[src/rtl/scan_ctr_regs.sv]
// Scan control-register responder: holds ctr1/ctr2 and answers scan accesses with a
// single-cycle ctr_ready after LATENCY edges. Define SCAN_CTR_SHADOW_EN to make ctr1/ctr2
// shadow registers that reach the core only on cfg_commit.
module scan_ctr_regs #(
    parameter int unsigned LATENCY  = 1,
    parameter logic [16:0] CTR1_RST = 17'h0,
    parameter logic [14:0] CTR2_RST = 15'h0
) (
    input  logic        clk,
    input  logic        rst_n,
    input  logic        ctr_ren,
    input  logic        ctr_wen,
    input  logic [16:0] ctr1_wdata,
    input  logic [14:0] ctr2_wdata,
    output logic [16:0] ctr1_rdata,
    output logic [14:0] ctr2_rdata,
    output logic        ctr_ready,
    output logic [16:0] cfg_ctr1,
    output logic [14:0] cfg_ctr2,
    output logic        cfg_update,
    input  logic        cfg_commit
);

    typedef enum logic [1:0] {
        IDLE,
        WAIT,
        DONE,
        HOLD
    } state_t;

    localparam logic [3:0] LAST_WAIT = 4'(LATENCY - 1);

    state_t      state;
    state_t      next_state;
    logic [3:0]  counter;
    logic        op_wr;
    logic [16:0] wdata1_q;
    logic [14:0] wdata2_q;
    logic [16:0] ctr1;
    logic [14:0] ctr2;

    logic        accept;
    logic        enter_done;
    logic        done_wr;
    logic [16:0] done_wdata1;
    logic [14:0] done_wdata2;

    // NOTE: sequential state is always updated with <= so every flop samples pre-edge values.
    always_ff @(posedge clk or negedge rst_n) begin
        if (!rst_n) begin
            state <= IDLE;
        end else begin
            state <= next_state;
        end
    end

    // NOTE: next_state gets a default before the case so no path leaves it unassigned (no latch).
    always_comb begin
        next_state = state;
        case (state)
            IDLE: begin
                if (ctr_ren || ctr_wen) begin
                    next_state = (LATENCY == 1) ? DONE : WAIT;
                end
            end
            WAIT: begin
                if (counter == LAST_WAIT) begin
                    next_state = DONE;
                end
            end
            DONE: next_state = HOLD;
            HOLD: begin
                if (!ctr_ren && !ctr_wen) begin
                    next_state = IDLE;
                end
            end
            default: next_state = IDLE;
        endcase
    end

    // With LATENCY=1 the DONE-entering edge is the acceptance edge, so the live inputs apply.
    always_comb begin
        ctr_ready   = (state == DONE);
        accept      = (state == IDLE) && (ctr_ren || ctr_wen);
        enter_done  = (next_state == DONE);
        done_wr     = accept ? ctr_wen    : op_wr;
        done_wdata1 = accept ? ctr1_wdata : wdata1_q;
        done_wdata2 = accept ? ctr2_wdata : wdata2_q;
    end

    // NOTE: every flop here, data included, is async-reset so an aborted request leaves no residue.
    always_ff @(posedge clk or negedge rst_n) begin
        if (!rst_n) begin
            counter  <= '0;
            op_wr    <= 1'b0;
            wdata1_q <= '0;
            wdata2_q <= '0;
        end else if (accept) begin
            counter  <= 4'd1;
            op_wr    <= ctr_wen;
            wdata1_q <= ctr1_wdata;
            wdata2_q <= ctr2_wdata;
        end else if (state == WAIT) begin
            counter <= counter + 4'd1;
        end
    end

    // rdata only changes on entry to DONE and otherwise holds until reset.
    always_ff @(posedge clk or negedge rst_n) begin
        if (!rst_n) begin
            ctr1       <= CTR1_RST;
            ctr2       <= CTR2_RST;
            ctr1_rdata <= '0;
            ctr2_rdata <= '0;
        end else if (enter_done) begin
            if (done_wr) begin
                ctr1       <= done_wdata1;
                ctr2       <= done_wdata2;
                ctr1_rdata <= done_wdata1;
                ctr2_rdata <= done_wdata2;
            end else begin
                ctr1_rdata <= ctr1;
                ctr2_rdata <= ctr2;
            end
        end
    end

`ifdef SCAN_CTR_SHADOW_EN
    // A commit on the same edge as a DONE write forwards the value being written.
    always_ff @(posedge clk or negedge rst_n) begin
        if (!rst_n) begin
            cfg_ctr1   <= CTR1_RST;
            cfg_ctr2   <= CTR2_RST;
            cfg_update <= 1'b0;
        end else begin
            cfg_update <= cfg_commit;
            if (cfg_commit) begin
                cfg_ctr1 <= (enter_done && done_wr) ? done_wdata1 : ctr1;
                cfg_ctr2 <= (enter_done && done_wr) ? done_wdata2 : ctr2;
            end
        end
    end
`else
    logic unused_cfg_commit;
    assign unused_cfg_commit = cfg_commit;

    always_ff @(posedge clk or negedge rst_n) begin
        if (!rst_n) begin
            cfg_ctr1   <= CTR1_RST;
            cfg_ctr2   <= CTR2_RST;
            cfg_update <= 1'b0;
        end else begin
            cfg_update <= enter_done && done_wr;
            if (enter_done && done_wr) begin
                cfg_ctr1 <= done_wdata1;
                cfg_ctr2 <= done_wdata2;
            end
        end
    end
`endif

endmodule

[config.mk]
export PLATFORM = ihp-sg13g2
export DESIGN_NAME = scan_ctr_regs
export DESIGN_NICKNAME = d
export VERILOG_FILES = /design/src/rtl/scan_ctr_regs.sv
export SDC_FILE = /design/constraint.sdc
export NUM_CORES = 1
export LEC_CHECK = 0
export BUFFER_PORTS_ARGS = -buffer_cell sg13g2_buf_2
export CAP_MARGIN = 10
export CORE_ASPECT_RATIO = 2
export CORE_MARGIN = 20
export CORE_UTILIZATION = 43
export CTS_BUF_LIST = sg13g2_buf_2
export DETAILED_ROUTE_END_ITERATION = 16
export PLACE_DENSITY = 0.73
export SKIP_LAST_GASP = 1
export SYNTH_ARGS = -nofsm -noshare
export SYNTH_HDL_FRONTEND = slang
export SYNTH_SLANG_ARGS = --single-unit
[constraint.sdc]
create_clock -name clk -period 1.3 [get_ports clk]
set_clock_uncertainty 0.2 [all_clocks]
set_input_delay 0.195 -clock clk [delete_from_list [all_inputs] [get_ports clk]]
set_output_delay 0.195 -clock clk [all_outputs]
set_load 0.01 [all_outputs]
### Yosys cells after proc, flatten, opt, wreduce, memory -nomap -nowiden

Index checks and enable logic that the tools add are counted.

* add/sub/neg operators: 1
* multiply operators: 0
* div/mod/pow operators: 0
* order comparisons: 0
* eq/ne operators: 4
* shifts and indexed selects: 0
* muxes and demuxes: 10
* bitwise operators: 0
* reductions and logical operators: 10

Operators by type and width (count)
* $mux 15: 2
* $mux 17: 1
* $mux 4: 2
* $pmux 2 s4: 1
* $eq 2x2->1 const B: 3
* $mux 2: 3
* $add 4x1->4 const B: 1
* $logic_not 4->1: 1
* $logic_and 1x1->1: 3
* $eq 2x1->1 const B: 1
* $logic_not 1->1: 2
* $logic_not 2->1: 1
* $reduce_and 2->1: 1
* $reduce_bool 2->1: 1
* $logic_or 1x1->1: 1
* $mux 1: 1

* register bits after elaboration: 104
* latch bits: 0
* RAM bits: 0
* memory bits (read-only): 0
* input bits: 37
* output and inout port bits: 66
* memories: 0

### Depth between registers and ports, before layout

Gate-level depths: netlist of run 1.

* depth after elaboration: 6
* gate-level depth with buffers: 6
* depth with buffers taken out: 4

### Least setup slack after synthesis of run 1

OpenSTA, ideal clock, no wires.

* kind: flip-flop to flip-flop
* from: register counter[0]
* to: register cfg_ctr1[0]
* arrival: 0.978 ns
* slack: 0.000 ns
* cell stages (with the launch flop): 6
* path buffers: 1
* period minus slack after synthesis: 1.300 ns
* cell sequence: dfrbpq_1 > nor4_2 > nor2b_2 > nor3_2 > buf_8 > mux2_1

* longest elaborated chain between the ends: 5

Ends and longest elaborated chain
* start: declaration: line 35 `logic [3:0] counter;`
* start signal: assignment: line 104 `counter <= counter + 4'd1;`
* $logic_not 4->1: line 67 `if (counter == LAST_WAIT) begin`
* $mux 2: line 67
* $pmux 2 s4: line 60 `case (state)`
* $eq 2x2->1: line 85 `enter_done = (next_state == DONE);`
* $logic_and 1x1->1: line 154 `if (enter_done && done_wr) begin`
* end signal: assignment: line 155 `cfg_ctr1 <= done_wdata1;`
* end: declaration: line 18 `output logic [16:0] cfg_ctr1,`

No other way between the ends.
A chain may end at the register's enable or synchronous reset.

### Worst setup path after layout of run 1

* from: register state[0]
* to: register state[0]

* longest elaborated chain between the ends: 2
* elaborated cells on any way between the ends: 8
* those cells by class: eq/ne: 3; mux: 4; reduce/logical: 1

Ends and longest elaborated chain
* start: declaration: line 33 `state_t state;`
* start signal: assignment: line 53 `state <= next_state;`
* $eq 2x2->1 (tied with other cells): line 60
* $pmux 2 s4 (*): line 60
* net next_state[0]: line 34 `state_t next_state;`

Mark *: on every way through the listed nets, which the timed path passes. The rest lies on a longest branch.

==> metrics.md, run 1 <==
| Metric | Value |
|---|---|
| Most Crowded Layer GR | Metal2 |
| Hold_sp | wdata1_q[7]$_DFF_PN0_ |
| Vias in the first global route | between 2000 and 2500 |
| Gpl congestion | 0.548 |
| Chip height | between 150 and 200 um |
| Nets@finish | around 400 |
| Row count | 40 |
| CTS tree | done |
| Die Width | roughly 120 um |
| Antenna violations before repair | 0 |
| Clk slew on worst S/H paths | approximately 0.06 ns |
| Crit path DAT | between 1 and 1.5 ns |
| Num CTS Buffers | 17 |
| Reg2Reg Setup Slack | -0.03 ns |
| Synth cell types | 21 |
| Placed Area | 6310 sq um |
| Worst Hold End | wdata1_q[7]$_DFF_PN0_ |
| Root buffer cell | buf_2 |
| Tmin final | approximately 1.3 ns |
| Final period util | 102% |
| Via Count | ~1900 |
| Avg Inst Size Synth | 26.6 sq um |
| Mapped Area | about 5300 sq um |
| Final wirelength | between 10000 and 15000 um |
| Failing checks | fanout limit, setup timing |
| DRT Pass-1 Iters | 4 |
| #FFs+latches synth | 72 |
| Grt Metal2 use | 17.1% |
| Syn-to-layout area delta | 36.4% |
| Maxcap violations | 0 |
| Synth top area share | around two thirds |
| Routed wire per std cell | 28.3 um |
| Length in cells of the worst reg-to-reg path | 10 |
| Pwr per Cell Area | approximately 1200 nW/um^2 |
| Syn_nets | approximately 240 |
| Critical Path RT | 1.31 ns |
| Synth warn | 1 |
| DR DRC count | 0 |
| Leak Pwr | around 0.35 uW |
| Outcome | finished with violations |
| Most instantiated cells after synthesis | 72 x dfrbpq_1, 62 x mux2_1, 32 x buf_1 |
| R2r startpoint | state[0]$_DFF_PN0_ |
| Reg-to-reg endpoint | state[0]$_DFF_PN0_ |
| Cell taking the most area after synthesis | dfrbpq_1 |
| I/O Pins | between 100 and 150 |
| Final number of max-transition violations | 0 |
| Area of the die | between 20000 and 25000 sq um |
| Final setup violation count | 2 |
| Crit. End Element | flip-flop |
| Metal3 usage | between 8 and 9% |
| Fill cell count | about 570 |
| Most used DFF post-synth | dfrbpq_1 |
| Top cells by area, synth | dfrbpq_1 66%, mux2_1 21%, buf_1 4.4%, buf_8 1.3%, mux2_2 1.1% |
| Gr ovfl total | 0 |
| Min-delay worst type | flip-flop to flip-flop |
| Crit path max fanout | 3 |
| Count leader, synth | dfrbpq_1 |
| CTS Sinks | 72 |
| Deepest level of the CTS H-tree | 4 |
| RSZ-0062 raised after global routing | yes |
| I/O Buffers | about 100 |
| First-pass GRT wire length | 15100 um |
| Cells after Synth | 200 |
| Min-Delay Path Depth | 1 |
| Slew margin rel. | 91.5% |
| Crit path launch type | flip-flop |
| Worst IR drop on VDD | 8.22 mV |
| Routing usage on Metal4 | 0% |
| Hold Vio Cnt, Final | 0 |
| Core Area | 11800 sq um |
| Clk Latency, worst-skew pair | roughly 0.33 ns |
| Placed Cells | a little under 300 |
| Least-Margin Pin Slew | between 0.2 and 0.25 ns |
| Proportion of layout cells with a drive suffix above 1 | roughly two fifths |
| Detailed Route Iter0 Violations | between 50 and 60 |
| Sequential area share after synthesis | between 60% and 70% |
| Fin cells | about 370 |
| Max-fanout violation count | 1 |
| Inserted Diodes | 0 |
| Final setup margin | -0.0298 ns |
| DPL Wire Length | 7860 um |
| Clk buf depth | 2 |
| Starting Density | between 40 and 50% |
| N_taps | 0 |
| Vias per cell | between 5 and 6 |
| Worst Path Class, Setup | flip-flop to flip-flop |
| Total Power | about 8400 uW |
| Fmax | roughly 0.75 GHz |
| Register area | ~3500 sq um |
| Final Instance Area | around 7300 sq um |
| Largest net degree at the start of global routing | 17 |
| Area taken by multi-input logic gates | 1450 sq um |
| Gr usage total | under 10% |
| Detail Route Antenna Nets | 0 |
## sequential cells by signal (all words and copies together) (netlist names)
signal,flops
cfg_ctr2,15
counter,4
cfg_update,1
op_wr,1
wdata2_q,15
wdata1_q,17
state,2
cfg_ctr1,17
## timing repair
item,4_1_cts,5_1_grt
hold endpoints to repair,70,0
setup endpoints to repair,8,24
gates resized for setup,0,8
setup buffers,0,11
hold buffers,35,0
pin swaps,1,2
## through the flow
| stage | hold WS [ns] | setup WS [ns] | util (%) | setup TNS [ns] |
|---|---|---|---|---|
| floorplan | 0.0820 | 0.000478 | - | 0 |
| global placement | 0.0971 | -0.0253 | 53.3 | -0.342 |
| detailed placement | 0.111 | -0.0539 | 53.3 | -0.741 |
| CTS | 0.114 | 0.00164 | 59.8 | 0 |
| global route | 0.101 | -0.116 | 61.5 | -1.46 |
| finish | 0.125 | -0.0298 | 61.5 | -0.0330 |
## kinds of logic after synthesis
logic type / Yosys count / share of synthesized area, %
multiplexers: 65 / 22.2
flip-flops: 72 / 66.2
XOR/XNOR: 3 / 0.817
AND/OR/NAND/NOR: 17 / 3.34
AO/OA/AOI/OAI: 4 / 0.749
buffers and inverters: 39 / 6.67
## layer usage
metal	share of wire, %	up-vias	wire length (um)
Metal4	0.28	0	29
Metal1	-	1037	-
Metal3	38	8	3940
Metal2	62	830	6360
Metal5	0	-	0
## worst max-delay path, stage by stage (launching register included)
cell and delay (ns):
dfrbpq_1 0.20, nor2b_2 0.11, nor2b_2 0.12, buf_1 0.07, buf_1 0.07, buf_1 0.07, buf_1 0.07, buf_1 0.07
buf_1 0.08, buf_1 0.08, a21o_1 0.07
## layout by cell type (no fill, tap or decap)
cell,count
dfrbpq_2,2
nand3_1,2
inv_1,8
buf_2,125
buf_16,3
nor2_1,2
buf_1,21
nor4_2,1
buf_8,9
nand4_1,1
mux2_2,3
mux2_1,62
or3_1,1
nand2_1,3
dlygate4sd3_1,35
nor2b_2,2
nor3_2,1
a21oi_1,2
nor2b_1,2
o21ai_1,1
dfrbpq_1,70
and2_1,2
xnor2_1,3
buf_4,3
a21o_1,1
## worst max-delay path by stage
stage / startpoint / to / slack, ns / cells past startpoint
after CTS: counter[1]$_DFFE_PN0P_ / cfg_ctr1[5]$_DFFE_PN0P_ / 0.002 / 6
after global placement: ctr_wen / cfg_ctr2[9]$_DFFE_PN0P_ / -0.03 / 7
after detailed placement: ctr_wen / cfg_ctr2[14]$_DFFE_PN0P_ / -0.05 / 7
final: state[0]$_DFF_PN0_ / state[0]$_DFF_PN0_ / -0.03 / 10
after floorplan: counter[0]$_DFFE_PN0P_ / cfg_ctr1[0]$_DFFE_PN0P_ / 0.0005 / 5
after global routing: state[0]$_DFF_PN0_ / state[0]$_DFF_PN0_ / -0.12 / 10
## area by class of cell
cell class / count / share of cell area (%)
Multi-Input combinational cell: 89 / 19.9
Sequential cell: 72 / 48.6
Clock buffer: 17 / 2.12
Clock inverter: 8 / 0.599
Timing Repair Buffer: 179 / 28.8
## report_power, final
group          switching [uW]  internal (uW)
Combinational            1090           1720
Sequential                359           4500
Clock                     461            272
(Power assumes the default switching activity.)
==> run 2: changes to the inputs <==
--- a/config.mk
+++ b/config.mk
@@ -5,6 +5,7 @@
 export SDC_FILE = /design/constraint.sdc
 export NUM_CORES = 1
 export LEC_CHECK = 0
+export ABC_AREA = 1
 export BUFFER_PORTS_ARGS = -buffer_cell sg13g2_buf_2
 export CAP_MARGIN = 10
 export CORE_ASPECT_RATIO = 2
@@ -12,7 +13,7 @@
 export CORE_UTILIZATION = 43
 export CTS_BUF_LIST = sg13g2_buf_2
 export DETAILED_ROUTE_END_ITERATION = 16
-export PLACE_DENSITY = 0.73
+export PLACE_DENSITY = 0.72
 export SKIP_LAST_GASP = 1
 export SYNTH_ARGS = -nofsm -noshare
 export SYNTH_HDL_FRONTEND = slang
==> run 2 against run 1 <==
The flow finishes with violations (fanout limit). Sequential share of layout area fell by 5.1 points. Worst setup slack improved by 0.049 ns. Register-to-register slack improved by 0.05 ns. Critical path depth fell by 1. Power rose by 5.3%. Critical path type unchanged. Critical endpoint is now cfg_ctr1[6]$_DFFE_PN0P_. Highest routed layer unchanged.
==> metrics.md, run 2 <==
| Metric | Value |
|---|---|
| Deepest level of the CTS H-tree | 4 |
| Commonest non-fill, non-tap cells in the layout | 127 x buf_2, 70 x dfrbpq_1, 60 x nand2_1 |
| I/O Pins | roughly 100 |
| Syn_nets | 390 |
| Most instantiated cells after synthesis | 75 x nand2_1, 72 x dfrbpq_1, 40 x inv_1, 34 x buf_1 |
| Main combinational cell family by area after synthesis | simple AND/OR/NAND/NOR gates |
| Clk slew on worst S/H paths | 0.06 ns |
| Setup TNS | 0 ns |
| Row count | 42 |
| I/O Buffers | roughly 100 |
| Final setup violation count | 0 |
| Leak Pwr | ~0.37 uW |
| Crit. End Element | flip-flop |
| Gr ovfl total | 0 |
| Mapped Area | around 5900 sq um |
| Clk Latency, worst-skew pair | between 0.3 and 0.4 ns |
| Outcome | finished with violations |
| CTS Sinks | ~70 |
| Reg2Reg Setup Slack | about 0.019 ns |
| Fin util | between 60% and 70% |
| XOR/XNOR Fraction of Synth Area | less than 1% |
| Largest net degree at the start of global routing | 17 |
| Routed wire per std cell | about 23 um |
| Core Area | roughly 13000 sq um |
| Placed Area | between 7000 and 8000 sq um |
| Antenna violations before repair | 0 |
| Area of the die | 25100 sq um |
| Chip height | slightly above 200 um |
| Multiplexer share of the synthesized area | 0% |
| #FFs+latches synth | 72 |
| Sequential area share after synthesis | between 60% and 70% |
| Detail Route Antenna Nets | 0 |
| Maxcap violations | 0 |
| Cells after Synth | approximately 350 |
| Top cells by area, synth | dfrbpq_1 60%, nand2_1 9.3%, nand2_2 6.1%, nand3_1 5.1%, o21ai_1 5.1% |
| Clk buf depth | 2 |
| DPL Wire Length | 9290 um |
| Root buffer cell | buf_2 |
| Gpl congestion | between 0.5 and 0.6 |
| Nets@finish | 563 |
| DRT Pass-1 Iters | 4 |
| Hold Vio Cnt, Final | 0 |
| Proportion of layout cells with a drive suffix above 1 | about two fifths |
| Final number of max-transition violations | 0 |
| Fmax | around 0.78 GHz |
| Worst IR drop on VDD | ~12 mV |
| Pwr per Cell Area | roughly 1100 nW/um^2 |
| Tmin final | between 1 and 1.5 ns |
| Fill cell count | around 660 |
| Synth cell types | 19 |
| First-pass GRT wire length | about 19000 um |
| Syn-to-layout area delta | 38.8% |
| Crit path launch type | flip-flop |
| Worst Path Class, Setup | flip-flop to flip-flop |
| Num CTS Buffers | 17 |
| Vias per cell | between 5 and 6 |
| DR DRC count | 0 |
| Most common cell after layout, fill and taps aside | buf_2 |
| Gr usage total | ~7.0% |
| Die Width | between 100 and 150 um |
| Inserted Diodes | 0 |
| Avg Inst Size Synth | 16.6 sq um |
| Count leader, synth | nand2_1 |
| CTS tree | done |
| Critical Path RT | approximately 1.3 ns |
| Final wirelength | roughly 12000 um |
| Most used DFF post-synth | dfrbpq_1 |
| Via Count | 2731 |
| Failing checks | fanout limit |
| Final Instance Area | around 8100 sq um |
| Post-synthesis compound-gate area fraction | 5.48% |
| Synth top area share | between 60% and 70% |
| Final period util | roughly 99% |
| Crit path DAT | 1.31 ns |
| Min-delay worst type | primary input to flip-flop |
| Starting Density | roughly 45% |
| Max-fanout violation count | 1 |
| Synth warn | 1 |
| N_taps | 0 |
| Detailed Route Iter0 Violations | ~120 |
| Simple-gate share of the synthesized area | a little under a quarter |
| Slew margin rel. | ~90% |
| Least-Margin Pin Slew | 0.239 ns |
| Crit path max fanout | 7 |
| Cell taking the most area after synthesis | dfrbpq_1 |
| Biggest regs | cfg_ctr1: 17 flops, wdata1_q: 17 flops |
| Vias in the first global route | ~2900 |
| Final hold slack | ~0.068 ns |
| RSZ-0062 raised after global routing | yes |
-- run 2: worst paths after layout --
path | cells past startpoint | endpoint | start
max in group asynchronous | 3 | wdata1_q[6]$_DFF_PN0_ | rst_n
min | 6 | state[1]$_DFF_PN0_ | ctr_wen
max reg2reg | 9 | cfg_ctr1[6]$_DFFE_PN0P_ | state[0]$_DFF_PN0_
max | 9 | cfg_ctr1[6]$_DFFE_PN0P_ | state[0]$_DFF_PN0_
min reg2reg | 2 | cfg_ctr1[5]$_DFFE_PN0P_ | cfg_ctr1[5]$_DFFE_PN0P_
min in group asynchronous | 2 | wdata1_q[1]$_DFF_PN0_ | rst_n
-- run 2: area by class of cell --
type	count	area, sq um	share of cell area, %
sequential	72	3530	43.4
timing repair buffer	204	2460	30.3
multi-input combinational	190	1710	21.1
inverter	41	227	2.79
clock buffer	17	154	1.90
clock inverter	8	43.5	0.535
-- run 2: cells by family (layout without fill, tap and decap cells) --
kind of cell / after synthesis / count (layout)
compound gates: 35 / 35
xor+xnor: 1 / 1
buf+inv: 91 / 270
flops: 72 / 72
simple gates: 154 / 154
-- run 2: routing by layer --
layer   track usage, %  wire length, um
Metal5               0                0
Metal3            8.86             4580
Metal2            20.5             7610
Metal4           0.132              295
-- run 2: critical path: stages (launching register included) --
cell and delay (ns):
dfrbpq_2 0.21, nor2_2 0.06, nand2_2 0.07, o21ai_1 0.16
buf_1 0.12, nand2_2 0.06, buf_8 0.12, buf_2 0.09
nand2_2 0.03, nand2_1 0.05
-- run 2: stage by stage --
stage,std cells,power (uW),worst slack [ns]
finish,532,8850,0.0193
CTS,519,8560,0.000411
floorplan,353,6350,0.126
global route,532,9310,-0.0520
global placement,459,7620,-0.0391
detailed placement,459,7720,-0.0449
-- run 2: timing repair --
item	4_1_cts	5_1_grt
setup endpoints to repair	1	31
endpoints found under the hold margin	68	0
setup buffers	1	13
pin swaps	1	18
hold buffers	34	0
resized for setup	0	35
-- run 2: where the power goes --
group          switching, uW  internal (uW)
clock                    490            273
combinational           1570           1680
sequential               397           4440
total                   2460           6390
==> run 3: changes to the inputs <==
--- a/config.mk
+++ b/config.mk
@@ -11,9 +11,10 @@
 export CORE_ASPECT_RATIO = 2
 export CORE_MARGIN = 20
 export CORE_UTILIZATION = 43
-export CTS_BUF_LIST = sg13g2_buf_2
+export CTS_BUF_LIST = sg13g2_buf_8
 export DETAILED_ROUTE_END_ITERATION = 16
 export PLACE_DENSITY = 0.72
+export SETUP_SLACK_MARGIN = 0.5
 export SKIP_LAST_GASP = 1
 export SYNTH_ARGS = -nofsm -noshare
 export SYNTH_HDL_FRONTEND = slang
==> run 3 against run 2 <==
The run ends with hold timing, fanout limit unresolved. Clock power grew 110%. Power grew 27%. Global-route usage grew 0.28 points. Sequential share of layout area shrank 3.1 points. Worst hold slack lost 0.10 ns. Critical path depth grew 1. Cell count grew 0.75%. Cell area grew 9.3%. Largest power group unchanged. Maximum frequency shrank 0.64%.
==> metrics.md, run 3 (synthesis results as in run 2) <==
| Metric | Value |
|---|---|
| Maxcap violations | 0 |
| Slew margin rel. | 92.8% |
| Inserted Diodes | 0 |
| Critical Path RT | about 1.2 ns |
| Pwr per Cell Area | between 1000 and 1500 nW/um^2 |
| Core Area | around 13000 sq um |
| Gpl congestion | ~0.54 |
| Antenna violations before repair | 0 |
| Deepest level of the CTS H-tree | 4 |
| Proportion of layout cells with a drive suffix above 1 | a little under half |
| Detail Route Antenna Nets | 0 |
| Crit path launch type | flip-flop |
| Num CTS Buffers | 17 |
| Final hold slack | -0.0327 ns |
| RSZ-0062 raised after global routing | yes |
| Reg2Reg Setup Slack | about 0.011 ns |
| Vias in the first global route | 2893 |
| Leak Pwr | 0.357 uW |
| First-pass GRT wire length | a little under 20000 um |
| Die Width | 123 um |
| Crit. End Element | flip-flop |
| Max-fanout violation count | 1 |
| Gr usage total | under 10% |
| Row count | 42 |
| Commonest non-fill, non-tap cells in the layout | 84 x buf_8, 67 x buf_2, 65 x buf_1 |
| Register area | between 3000 and 4000 sq um |
| Min-delay worst type | primary input to flip-flop |
| Clk Latency, worst-skew pair | roughly 0.23 ns |
| Area taken by multi-input logic gates | around 1700 sq um |
| Chip height | ~210 um |
| Failing checks | hold timing, fanout limit |
| I/O Pins | 103 |
| DPL Wire Length | around 9000 um |
| Hold Vio Cnt, Final | 22 |
| Starting Density | 45.0% |
| Outcome | finished with violations |
| Routed wire per std cell | approximately 25 um |
| DRT Pass-1 Iters | 4 |
| Vias per cell | ~5.3 |
| Area of the die | between 20000 and 30000 sq um |
| Least-Margin Pin Slew | 0.180 ns |
| Placed Cells | 460 |
| Clk slew on worst S/H paths | around 0.030 ns |
| Worst IR drop on VDD | 13.7 mV |
| Final number of max-transition violations | 0 |
| Fmax | ~0.78 GHz |
| Crit path DAT | about 1.2 ns |
| CTS tree | done |
| Via Count | around 2800 |
| CTS Sinks | slightly above 70 |
| N_taps | 0 |
| Biggest regs | cfg_ctr1: 17 flops, wdata1_q: 17 flops |
| Worst Path Class, Setup | flip-flop to flip-flop |
| Largest net degree at the start of global routing | 17 |
| Syn-to-layout area delta | 51.7% |
| Final wirelength | about 13000 um |
| Root buffer cell | buf_8 |
| Final period util | 99.1% |
| Clk buf depth | 2 |
| Final setup violation count | 0 |
| Crit path max fanout | 8 |
| Gr ovfl total | 0 |
| I/O Buffers | 101 |
| Detailed Route Iter0 Violations | around 120 |
| Fill cell count | 580 |
| DR DRC count | 0 |
| Most common cell after layout, fill and taps aside | buf_8 |
| Fin cells | approximately 540 |
| Nets@finish | around 570 |
| Tmin final | ~1.3 ns |
[run 3: cell types whose count changed in the layout (fill, tap and decap cells not counted), sizes merged]
cell	before	now
dlygate4sd3	34	0
buf	187	225
[run 3: report_power, final]
part | switching [uW] | internal (uW) | total, uW
clock network | 597 | 968 | 1570
logic | 1770 | 2780 | 4540
registers | 522 | 4560 | 5080
total | 2890 | 8310 | 11200
[run 3: layout make-up]
cell class | count | area share, %
multi-input combinational | 190 | 19.6
clock inverter | 8 | 0.490
sequential | 72 | 40.4
timing repair buffer | 208 | 32.4
clock buffer | 17 | 4.51
inverter | 41 | 2.59
[run 3: worst max-delay path, cell delays in order, from the launching register on]
cell,delay (ns)
dfrbpq_2,0.19
buf_2,0.08
inv_2,0.03
nand2_2,0.05
nand3_1,0.05
nor2b_2,0.15
nand2_2,0.11
buf_8,0.12
buf_16,0.08
nand2_2,0.03
nand2_1,0.07
[run 3: repair_timing]
action / 4_1_cts / 5_1_grt
gates resized for setup: 95 / 32
setup buffers: 36 / 15
setup endpoints to repair: 137 / 138
hold endpoints to repair: 27 / 23
pin swaps: 14 / 36
[run 3: stage by stage]
stage / setup TNS (ns) / util (%) / worst slack, ns / total power [uW] / area [sq um]
CTS: 0 / 65.8 / 0.0494 / 10800 / 8570
floorplan: 0 / - / 0.130 / 6360 / 5880
global placement: -0.0429 / 53.9 / -0.00935 / 7620 / 7030
finish: 0 / 68.2 / 0.0111 / 11200 / 8890
global route: -0.384 / 68.2 / -0.0404 / 11700 / 8890
detailed placement: -0.191 / 53.9 / -0.0261 / 7720 / 7030
[run 3: worst paths after layout]
path / from / end / cells past startpoint
worst max-delay path: state[0]$_DFF_PN0_ / cfg_ctr2[8]$_DFFE_PN0P_ / 10
worst min register to register: wdata2_q[6]$_DFF_PN0_ / wdata2_q[6]$_DFF_PN0_ / 2
worst min-delay path: ctr2_wdata[5] / wdata2_q[5]$_DFF_PN0_ / 3
min in group asynchronous: rst_n / wdata1_q[11]$_DFF_PN0_ / 2
worst max register to register: state[0]$_DFF_PN0_ / cfg_ctr2[8]$_DFFE_PN0P_ / 10
max in group asynchronous: rst_n / cfg_ctr2[11]$_DFFE_PN0P_ / 3
[run 3: per-layer routing]
metal	GRT usage [%]	up-vias	wire, um
Metal1	-	1492	-
Metal2	21.0	1273	8250
Metal3	9.41	57	4770
Metal4	0.151	0	279
Metal5	0	-	0
